===== src/rtl/tmds_channel_decoder.sv =====
// TMDS channel decoder: turns one deserialised 10-bit TMDS word per pixel
// clock back into DE, C0/C1 and an 8-bit pixel. It also runs the word
// alignment loop: search for a run of control tokens, ask the deserialiser
// for a bitslip when none shows up, and watch the lock once it is found.
module tmds_channel_decoder #(
    parameter int TOKEN_RUN     = 16,
    parameter int SEARCH_LIMIT  = 4096,
    parameter int SETTLE_CYCLES = 16
) (
    input  logic       clk,
    input  logic       rst,
    input  logic [9:0] i_tmds,
    output logic       o_bitslip,
    output logic       o_aligned,
    output logic       o_de,
    output logic       o_c0,
    output logic       o_c1,
    output logic [7:0] o_data
);

    // Shared cycle counter covers both the search/watchdog window and the
    // settle wait, so SETTLE_CYCLES must not exceed SEARCH_LIMIT.
    localparam int CW = (SEARCH_LIMIT > 1) ? $clog2(SEARCH_LIMIT) : 1;
    // The run counter has to hold TOKEN_RUN itself, since it saturates there.
    localparam int RW = $clog2(TOKEN_RUN + 1);

    localparam logic [CW-1:0] CYC_MAX    = CW'(SEARCH_LIMIT - 1);
    localparam logic [CW-1:0] SETTLE_MAX = CW'(SETTLE_CYCLES - 1);
    localparam logic [RW-1:0] RUN_MAX    = RW'(TOKEN_RUN);

    typedef enum logic [1:0] {
        SEARCH = 2'd0,
        SETTLE = 2'd1,
        LOCKED = 2'd2
    } state_t;

    // One decoded pixel-clock output word.
    typedef struct packed {
        logic       de;
        logic       c1;
        logic       c0;
        logic [7:0] data;
    } pix_t;

    state_t        state_q, state_nxt;
    logic [CW-1:0] cyc_q, cyc_nxt;
    logic [RW-1:0] run_q, run_nxt, run_adv;
    logic          run_hit;
    logic          bitslip_q, bitslip_nxt;
    logic          is_tok;
    logic [1:0]    tok_c;
    logic [7:0]    d_unmask;
    logic [7:0]    dec_byte;
    pix_t          pix_q, pix_nxt;

    // Recognise the four control tokens and recover C1:C0 from them.
    always_comb begin
        is_tok = 1'b1;
        tok_c  = 2'b00;
        case (i_tmds)
            10'h354: tok_c = 2'b00;
            10'h0AB: tok_c = 2'b01;
            10'h154: tok_c = 2'b10;
            10'h2AB: tok_c = 2'b11;
            default: is_tok = 1'b0;
        endcase
    end

    // Undo the transition-minimising encode. Bit 9 flags an inverted
    // payload. Bit 8 picks XOR (1) or XNOR (0) between neighbouring bits;
    // XNOR is XOR plus an inversion of bits 7..1, bit 0 is passed through.
    always_comb begin
        d_unmask = i_tmds[9] ? ~i_tmds[7:0] : i_tmds[7:0];
        dec_byte = d_unmask ^ {d_unmask[6:0], 1'b0} ^ {{7{~i_tmds[8]}}, 1'b0};
    end

    // Token run length for this word: saturating count, cleared by data.
    // A hit is the single edge on which the run first reaches TOKEN_RUN.
    always_comb begin
        if (!is_tok)
            run_adv = '0;
        else if (run_q == RUN_MAX)
            run_adv = RUN_MAX;
        else
            run_adv = run_q + RW'(1);
        run_hit = (run_adv == RUN_MAX) && (run_q != RUN_MAX);
    end

    // Alignment FSM: next state, counters and the bitslip request.
    always_comb begin
        state_nxt   = state_q;
        cyc_nxt     = cyc_q;
        run_nxt     = run_q;
        bitslip_nxt = 1'b0;
        case (state_q)
            SEARCH: begin
                run_nxt = run_adv;
                if (run_hit) begin
                    // A hit on the final search cycle still wins over bitslip.
                    state_nxt = LOCKED;
                    cyc_nxt   = '0;
                end else if (cyc_q == CYC_MAX) begin
                    bitslip_nxt = 1'b1;
                    state_nxt   = SETTLE;
                    cyc_nxt     = '0;
                    run_nxt     = '0;
                end else begin
                    cyc_nxt = cyc_q + CW'(1);
                end
            end
            SETTLE: begin
                // Words are meaningless while the deserialiser shifts phase.
                run_nxt = '0;
                if (cyc_q == SETTLE_MAX) begin
                    state_nxt = SEARCH;
                    cyc_nxt   = '0;
                end else begin
                    cyc_nxt = cyc_q + CW'(1);
                end
            end
            LOCKED: begin
                run_nxt = run_adv;
                if (run_hit) begin
                    cyc_nxt = '0;
                end else if (cyc_q == CYC_MAX) begin
                    // Lock lost: search again from the current phase first.
                    state_nxt = SEARCH;
                    cyc_nxt   = '0;
                    run_nxt   = '0;
                end else begin
                    cyc_nxt = cyc_q + CW'(1);
                end
            end
            default: begin
                state_nxt = SEARCH;
                cyc_nxt   = '0;
                run_nxt   = '0;
            end
        endcase
    end

    // Output word, gated by the state this edge moves into. C1:C0 hold
    // their last token value across data periods; LOCKED is only ever
    // entered on a token, so the held value is always a real one.
    always_comb begin
        pix_nxt = '0;
        if (state_nxt == LOCKED) begin
            if (is_tok) begin
                pix_nxt.c1 = tok_c[1];
                pix_nxt.c0 = tok_c[0];
            end else begin
                pix_nxt.de   = 1'b1;
                pix_nxt.c1   = pix_q.c1;
                pix_nxt.c0   = pix_q.c0;
                pix_nxt.data = dec_byte;
            end
        end
    end

    // State, counters and registered outputs; reset aborts everything.
    always_ff @(posedge clk) begin
        if (rst) begin
            state_q   <= SEARCH;
            cyc_q     <= '0;
            run_q     <= '0;
            bitslip_q <= 1'b0;
            pix_q     <= '0;
        end else begin
            state_q   <= state_nxt;
            cyc_q     <= cyc_nxt;
            run_q     <= run_nxt;
            bitslip_q <= bitslip_nxt;
            pix_q     <= pix_nxt;
        end
    end

    assign o_bitslip = bitslip_q;
    assign o_aligned = (state_q == LOCKED);
    assign o_de      = pix_q.de;
    assign o_c1      = pix_q.c1;
    assign o_c0      = pix_q.c0;
    assign o_data    = pix_q.data;

    // A bitslip is always followed by SETTLE, so it can never repeat back to back.
    a_bitslip_pulse: assert property (@(posedge clk) disable iff (rst)
        o_bitslip |=> !o_bitslip);

endmodule


===== config.mk =====
export PLATFORM = asap7
export DESIGN_NAME = tmds_channel_decoder
export DESIGN_NICKNAME = d
export VERILOG_FILES = /design/src/rtl/tmds_channel_decoder.sv
export SDC_FILE = /design/constraint.sdc
export NUM_CORES = 1
export LEC_CHECK = 0
export BUFFER_PORTS_ARGS = -buffer_cell BUFx2_ASAP7_75t_R
export CORE_ASPECT_RATIO = 0.8
export CORE_UTILIZATION = 40
export CORNER = TC
export CTS_CLUSTER_DIAMETER = 10
export DETAILED_ROUTE_END_ITERATION = 6
export MAX_ROUTING_LAYER = M5
export PLACE_DENSITY_LB_ADDON = 0.05
export SKIP_LAST_GASP = 1
export SYNTH_ARGS = -nofsm -noshare
export SYNTH_HDL_FRONTEND = slang
export SYNTH_SLANG_ARGS = --single-unit

===== constraint.sdc =====
# times in ps, capacitances in fF
create_clock -name clk -period 790 [get_ports clk]
set_clock_uncertainty 20 [all_clocks]
set_input_delay 237 -clock clk [delete_from_list [all_inputs] [get_ports clk]]
set_output_delay 237 -clock clk [all_outputs]
set_load 10 [all_outputs]

* Word level (Yosys, flattened, before mapping)
Cells that the tools add are included.
** Storage, ports and cells
- Flip-flop bits (word level) :: 31
- Logic and storage cells :: 56
** Cells by class
- Add/subtract/negate cells :: 2
- Eq/ne operators :: 12
- Muxes and demuxes :: 19
- Bitwise operators :: 7
- Reductions and logical operators :: 8
** Operator list (count)
- $mux 12 :: 3
- $pmux 12 s2 :: 1
- $eq 10x10->1 const B :: 2
- $mux 5 :: 4
- $xor 8x8->8 :: 2
- $add 12x1->12 const B :: 1
- $eq 12x12->1 const B :: 1
- $eq 12x4->1 const B :: 1
- $pmux 2 s3 :: 2
- $eq 10x8->1 const B :: 1
- $eq 10x9->1 const B :: 1
- $eq 5x5->1 const B :: 2
- $mux 2 :: 5
- $mux 8 :: 1
- $not 8->8 :: 1
- $reduce_or 2->1 :: 3
- $reduce_or 3->1 :: 2
- $add 5x1->5 const B :: 1
- $ne 5x5->1 const B :: 1
- $eq 2x2->1 const B :: 2
- $not 1->1 :: 4
- $reduce_or 4->1 :: 1
- $mux 1 :: 3
- $eq 2x1->1 const B :: 1
- 2 further kinds :: 2

* Logic depth before layout (Yosys ltp)
Gate-level depths: netlist (run 1).
- Depth after elaboration :: 11
- Depth in mapped cells :: 7
- Mapped depth without buffers :: 5

* Least setup slack after synthesis (run 1)
Ideal clock, no wire load.
- Path kind :: input to register
- Start :: in i_tmds[4]
- End :: reg pix_q, in the netlist o_data[0]
- Library setup time :: 20.3 ps
- Arrival time :: 423.4 ps
- Required time :: 749.7 ps
- Path slack :: 326.3 ps
- Stages :: 7
- Buffers on the path :: 2
- Cells stage by stage :: BUFx2 -> AND2x2 -> AND5x1 -> AO22x2 -> OR4x1 -> BUFx3 -> NOR2x1
** Between the ends
- Cells in the longest elaborated chain, start to end :: 11
- Elaborated cells on any way between the ends :: 15
** RTL lines
- start, declared :: line 12 : input logic [9:0] i_tmds,
- $eq 10x10->1 (tied with other cells) :: line 60 : case (i_tmds)
- $reduce_or 4->1 (no line) *
- $mux 1 * :: line 60
- $mux 5 :: line 80 : if (!is_tok)
- $eq 5x5->1 :: line 86 : run_hit = (run_adv == RUN_MAX) && (run_q != RUN_MAX);
- $logic_and 1x1->1 :: line 86
- $mux 2 (on tied branches) :: line 123, 98
- $pmux 2 s3 :: line 95 : case (state_q)
- $eq 2x2->1 :: line 147 : if (state_nxt == LOCKED) begin
- $not 1->1 (no line)
- $reduce_or 3->1 (no line) *
- end signal, assigned :: line 173 : pix_q <= pix_nxt;
- end, declared :: line 54 : pix_t pix_q, pix_nxt;
Every way passes the cells marked *; elsewhere a longest branch is shown, timed or not.
A chain may end at the register's enable or synchronous reset.

* Worst setup path after layout (run 1)
- Start :: reg state_q[0]
- End :: out o_aligned
** Between the ends
- Cells in the longest elaborated chain, start to end :: 1
** RTL lines
- start, declared :: line 45 : state_t state_q, state_nxt;
- start signal, assigned :: line 169 : state_q <= state_nxt;
- $eq 2x2->1 :: line 178 : assign o_aligned = (state_q == LOCKED);
- end, declared :: line 14 : output logic o_aligned,
No other way between the ends.

==> impl_metrics.yaml, run 1 <==
clock_tree:
  clkTransAtPathRegs_ps: 29
  clockBufferDepth: 2
  cts.hold.buffers_added: 0
  cts-buffers-inserted: 5
  post_cts_resized: 0
  numClockSinks: 31
  cts_max_level: 2
  clk-insertion-delay-late_ps: 50
  post-cts-setup-buffer-count: 0
  clock_root_buffer: "BUFx2_ASAP7_75t_R"
  tritoncts: "done"
sta:
  grt_setup_unrepaired: "false"
  achievable-frequency_mhz: 2200
  final-max-slew-violation-count: 0
  post-route-worst-setup-slack_ps: 335
  final_hold_viol_count: 0
  fin_crit_ps: 455
  tightest_slew_ps: 91.4
  setup_tns_ps: 0
  relSlewSlack_pct: 71.4
  min_period_over_period_pct: 57.6
  setup_viol: 0
route:
  dr_total_vias: 1489
  first_iter_violations: 24
  detail_route.drc_violations: 0
  wl_um: 374
  drt_pre_antenna_iters: 3
  via_density_per_instance: 6.03
  route.detailed.wl_per_inst_um: 1.51
  drtAntennaViolNets: 0
placed_design:
  place_congestion: 0.568
  dp_worst_setup_slack_ps: 300
  port_buffers: 24
  dp.final_hpwl_um: 299
global_route:
  grt_start_max_net_pins: 10
  grt_first_pass_wirelength_um: 613
  grt_usage_pct: 6.86
  number_of_global_route_vias_before_repair: 1392
  grt-ovfl-total: 0
cells_and_area:
  drive_above_1_share_pct: 41.2
  layout_commonest_cell: "DFFHQNx1_ASAP7_75t_R"
  layout.nets: 210
  diodes: 0
  final_cell_mix: "31 x DFFHQNx1_ASAP7_75t_R, 30 x BUFx2_ASAP7_75t_R, 23 x INVx1_ASAP7_75t_R, 13 x NOR2x1_ASAP7_75t_R, 13 x NAND2x1_ASAP7_75t_R"
  layout-area-overhead-vs-synth_pct: 14.5
  filler_cell_count: 289
floorplanning:
  initial_util_pct: 42.1
  die-height_um: 8.78
  io_pins: 25
  die_area_um2: 92.0
  dieWidth_um: 10.5
  fp.coreArea_um2: 54.6
  num_rows: 24
critical_path:
  largest_stage_delay_worst_path_ps: 79
  crit_buf_inv: 1
  critical_path.cell_chain: "AND2x2 -> BUFx2"
  critical_path_depth: 2
  endpoint_kind: "output pin"
  setup.worst_path.start_class: "flip-flop"
  cp_data_required_time_ps: 533
  worst_ep_arrival_time_ps: 198
  worst_path_dominant_cell_family: "flip-flops"
  worst_reg2reg_startpoint: "cyc_q[0]"
  worst-path-max-fanout: 7
  criticalPathCategory: "reg -> out"
  critical_path.reg2reg.endpoint: "cyc_q[10]"
  reg2regPathDepth: 5
  ff2ff_setup_slack_ps: 485
  timing.critical_path.slowest_stage_cell: "DFFHQNx1_ASAP7_75t_R"
worst_hold_path:
  min-delay-path-class: "reg -> reg"
  min_to: "run_q[0]"
  holdPathStages: 1
  worst_hold_startpoint: "run_q[0]"
power:
  power.internal_w: 0.0000637
  p_sw_share_pct: 23.8
  irDropWorstVdd_mv: 0.523
  p_leak_nw: 23.2
  p_seq_share_pct: 56.4
  combinationalPowerShare_pct: 10.4
  pwr-share-clk_pct: 33.2
  net-switching-power_w: 0.0000199
  power_per_cell_area_nw_per_um2: 3180
synth:
  synth_largest_area_cell: "DFFHQNx1_ASAP7_75t_R"
  synth_top_area_share_pct: 39.3
  mappedNetlistNets: 184
  yosysWarnings: 1
  post_synth_instance_area_um2: 23.0
  yosys.cell_types.count: 34
  syn_area_per_cell_um2: 0.134
  ys_ff_latch: 31
  synthCells: 172
  synth_top_flop_cell: "DFFHQNx1_ASAP7_75t_R"
  ys_top_cells_by_area: "DFFHQNx1_ASAP7_75t_R 39%, XNOR2x2_ASAP7_75t_R 8.4%, NAND2x1_ASAP7_75t_R 4.9%"
  synth-async-reset-ratio_pct: 0
  synth_sequential_area_ratio_pct: 39.3
run_status:
  run_status: "completed"
run:
  cap_viol_max_count: 0
## cell usage after synthesis, types with 3 or more instances
library cell and count:
AND4x1_ASAP7_75t_R 3, NAND2x1_ASAP7_75t_R 13, NOR2x1_ASAP7_75t_R 13, OR5x1_ASAP7_75t_R 5, BUFx3_ASAP7_75t_R 3, OR4x1_ASAP7_75t_R 4, XNOR2x2_ASAP7_75t_R 12, AND3x1_ASAP7_75t_R 5
INVx1_ASAP7_75t_R 23, OA211x2_ASAP7_75t_R 4, DFFHQNx1_ASAP7_75t_R 31, OR3x1_ASAP7_75t_R 7, OAI21x1_ASAP7_75t_R 4, XOR2x2_ASAP7_75t_R 4, AND2x2_ASAP7_75t_R 11, AND3x2_ASAP7_75t_R 4
OA21x2_ASAP7_75t_R 4
## final cells by class
cell class	instances	area [um^2]	area share, %
Multi-Input combinational cell	113	12.5	47.4
Sequential cell	31	9.04	34.3
Timing Repair Buffer	24	1.75	6.64
Tap cell	48	1.40	5.31
Inverter	23	1.01	3.82
Clock buffer	8	0.671	2.55
## worst register-to-register path, stage by stage (launching register included)
cell,delay [ps]
DFFHQNx1_ASAP7_75t_R,75
OR5x1_ASAP7_75t_R,62
OR3x1_ASAP7_75t_R,48
OR4x1_ASAP7_75t_R,49
NAND2x1_ASAP7_75t_R,13
OA211x2_ASAP7_75t_R,28
## kinds of logic (layout without fill, tap and decap cells)
group | count (synthesis) | in the layout | share of synthesized area, %
compound gates | 21 | 21 | 11.5
flops | 31 | 31 | 39.3
xor+xnor | 16 | 16 | 11.2
simple gates | 76 | 76 | 31.6
buf+inv | 28 | 55 | 6.46
## worst max path at each step
stage,start,endpoint
finish,state_q[0],o_aligned
global route,state_q[0],o_aligned
CTS,state_q[0],o_aligned
detailed placement,i_tmds[8],o_data[7]
global placement,i_tmds[8],o_data[4]
floorplan,i_tmds[4],o_data[0]
## per-stage QoR
stage / hold WS [ps] / instance area (um^2) / utilization [%] / power (W) / instances
floorplan: 47.3 / 23.0 / - / 0.0000560 / 172
global placement: 49.6 / 25.7 / 47.0 / 0.0000579 / 239
detailed placement: 50.6 / 25.7 / 47.0 / 0.0000580 / 239
CTS: 50.2 / 26.3 / 48.3 / 0.0000843 / 247
global route: 52.4 / 26.3 / 48.3 / 0.0000860 / 247
finish: 50.2 / 26.3 / 48.3 / 0.0000837 / 247
## flip-flops by register name, indices dropped and copies added (netlist names)
signal and count:
o_de 1, o_data 8, o_bitslip 1, state_q 2
o_c1 1, run_q 5, cyc_q 12, o_c0 1
## routing by layer
layer / up-vias / share of wire, % / wire length (um) / global-route usage, %
M1: 632 / - / - / -
M2: 787 / 48 / 179 / 12.8
M3: 53 / 42 / 157 / 8.61
M4: 17 / 5.6 / 21 / 2.20
M5: 0 / 4.0 / 15 / 2.50
M6: 0 / 0 / 0 / -
M7: - / 0 / 0 / -
## power groups by stage
stage / clock network, W / registers (W) / logic [W]
2_1_floorplan: 0 / 0.0000491 / 0.00000685
3_3_place_gp: 0 / 0.0000492 / 0.00000872
3_5_place_dp: 0 / 0.0000492 / 0.00000880
4_1_cts: 0.0000283 / 0.0000472 / 0.00000881
5_1_grt: 0.0000297 / 0.0000472 / 0.00000914
6_report: 0.0000278 / 0.0000472 / 0.00000873
Note: power is estimated with default switching activity, not from simulation.
==> run 2, diff against run 1 <==
==> constraint.sdc (replaced) <==
# times in ps, capacitances in fF
create_clock -name clk -period 374 [get_ports clk]
set_clock_uncertainty 20 [all_clocks]
set_input_delay 112.2 -clock clk [delete_from_list [all_inputs] [get_ports clk]]
set_output_delay 112.2 -clock clk [all_outputs]
set_load 10 [all_outputs]
==> impl_metrics.yaml, run 2 (same netlist as run 1, synthesis figures left out) <==
cells_and_area:
  filler_cell_count: 289
  seq_area_um2: 9.04
  layout.nets: 210
  multiInputGateArea_um2: 12.5
  final_cell_mix: "31 x DFFHQNx1_ASAP7_75t_R, 29 x BUFx2_ASAP7_75t_R, 23 x INVx1_ASAP7_75t_R, 13 x NOR2x1_ASAP7_75t_R, 13 x NAND2x1_ASAP7_75t_R"
  max_flop_register: "cyc_q"
  diodes: 0
  cell_count_final_fillers_out: 246
  layout-area-overhead-vs-synth_pct: 14.6
  number_of_flip_flops_in_the_largest_register: 12
  drive_above_1_share_pct: 40.9
  layout_commonest_cell: "DFFHQNx1_ASAP7_75t_R"
critical_path:
  cp_data_required_time_ps: 242
  criticalPathCategory: "reg -> out"
  endpoint_kind: "output pin"
  setup.worst_path.start_class: "flip-flop"
  ff2ff_setup_slack_ps: 68
  worst-path-max-fanout: 7
  worst_ep_arrival_time_ps: 195
floorplanning:
  die-height_um: 8.78
  fp.coreArea_um2: 54.6
  die_area_um2: 92.0
  num_rows: 24
  dieWidth_um: 10.5
  initial_util_pct: 42.1
  io_pins: 25
route:
  dr_total_vias: 1414
  first_iter_violations: 41
  m3_wirelength_um: 146
  wl_m4_um: 20
  routed_length_on_m2_um: 181
  drt_pre_antenna_iters: 3
  wl_um: 361
  drtAntennaViolNets: 0
  route.detailed.wl_per_inst_um: 1.47
  detail_route.drc_violations: 0
  via_density_per_instance: 5.75
clock_tree:
  clk-insertion-delay-late_ps: 50
  post_cts_resized: 0
  cts-buffers-inserted: 5
  clkTransAtPathRegs_ps: 29
  clock_root_buffer: "BUFx2_ASAP7_75t_R"
  post-cts-setup-buffer-count: 0
  clockBufferDepth: 2
  numClockSinks: 31
  cts_max_level: 2
  cts.hold.buffers_added: 0
  tritoncts: "done"
sta:
  grt_setup_unrepaired: "false"
  final-max-slew-violation-count: 0
  relSlewSlack_pct: 72.1
  fin_crit_ps: 327
  setup_viol: 0
  achievable-frequency_mhz: 3060
  min_period_over_period_pct: 87.4
  final_hold_viol_count: 0
  tightest_slew_ps: 89.3
  setup_tns_ps: 0
power:
  p_leak_nw: 23.3
  irDropWorstVdd_mv: 1.14
  report.power.total_w: 0.000180
  power_per_cell_area_nw_per_um2: 6820
global_route:
  grt_first_pass_wirelength_um: 602
  grt-ovfl-total: 0
  grt_start_max_net_pins: 10
  grt_usage_pct: 6.65
  number_of_global_route_vias_before_repair: 1364
run_status:
  run_status: "completed"
placed_design:
  dp.final_hpwl_um: 290
  place_congestion: 0.549
  dp.cells: 239
  port_buffers: 24
run:
  cap_viol_max_count: 0
worst_hold_path:
  min-delay-path-class: "reg -> reg"
run 2: cell count changes in the layout (fill, tap and decap cells not counted):
| cell | before | now |
|---|---|---|
| BUFx4f_ASAP7_75t_R | 2 | 1 |
| BUFx2_ASAP7_75t_R | 30 | 29 |
| BUFx10_ASAP7_75t_R | 0 | 1 |
run 2: metrics by stage:
stage	setup WS, ps	area [um^2]	util [%]	hold slack, ps
after global placement	13.2	25.7	47.0	49.6
after global routing	39.3	26.4	48.3	50.0
final	47.0	26.4	48.3	49.7
after floorplan	35.1	23.0	-	47.3
after CTS	46.0	26.4	48.3	49.5
after detailed placement	10.6	25.7	47.0	49.9
run 2: worst paths after layout:
| path | startpoint | endpoint | depth (start not counted) |
|---|---|---|---|
| setup reg to reg | cyc_q[0] | cyc_q[10] | 5 |
| setup / recovery | state_q[0] | o_aligned | 2 |
| hold reg to reg | cyc_q[3] | cyc_q[3] | 2 |
| hold / removal | cyc_q[3] | cyc_q[3] | 2 |
run 2: per-layer routing:
metal,part of all wire [%],GRT usage (%)
M3,40,8.33
M6,0,-
M4,5.5,2.55
M7,0,-
M2,50,12.4
M5,3.3,1.94
run 2: cell type report:
class | count | area share (%)
tap | 48 | 5.31
sequential | 31 | 34.3
timing repair buffer | 24 | 6.64
multi-input combinational | 113 | 47.3
clock buffer | 7 | 2.60
inverter | 23 | 3.82
run 2: worst max-delay path: stages (launching register included):
cell and delay [ps]:
DFFHQNx1_ASAP7_75t_R 78, AND2x2_ASAP7_75t_R 31, BUFx2_ASAP7_75t_R 37
run 2: power breakdown:
| group | internal, W | switching [W] |
|---|---|---|
| Combinational | 0.0000104 | 0.00000815 |
| Sequential | 0.0000984 | 0.00000123 |
| Clock | 0.0000296 | 0.0000320 |
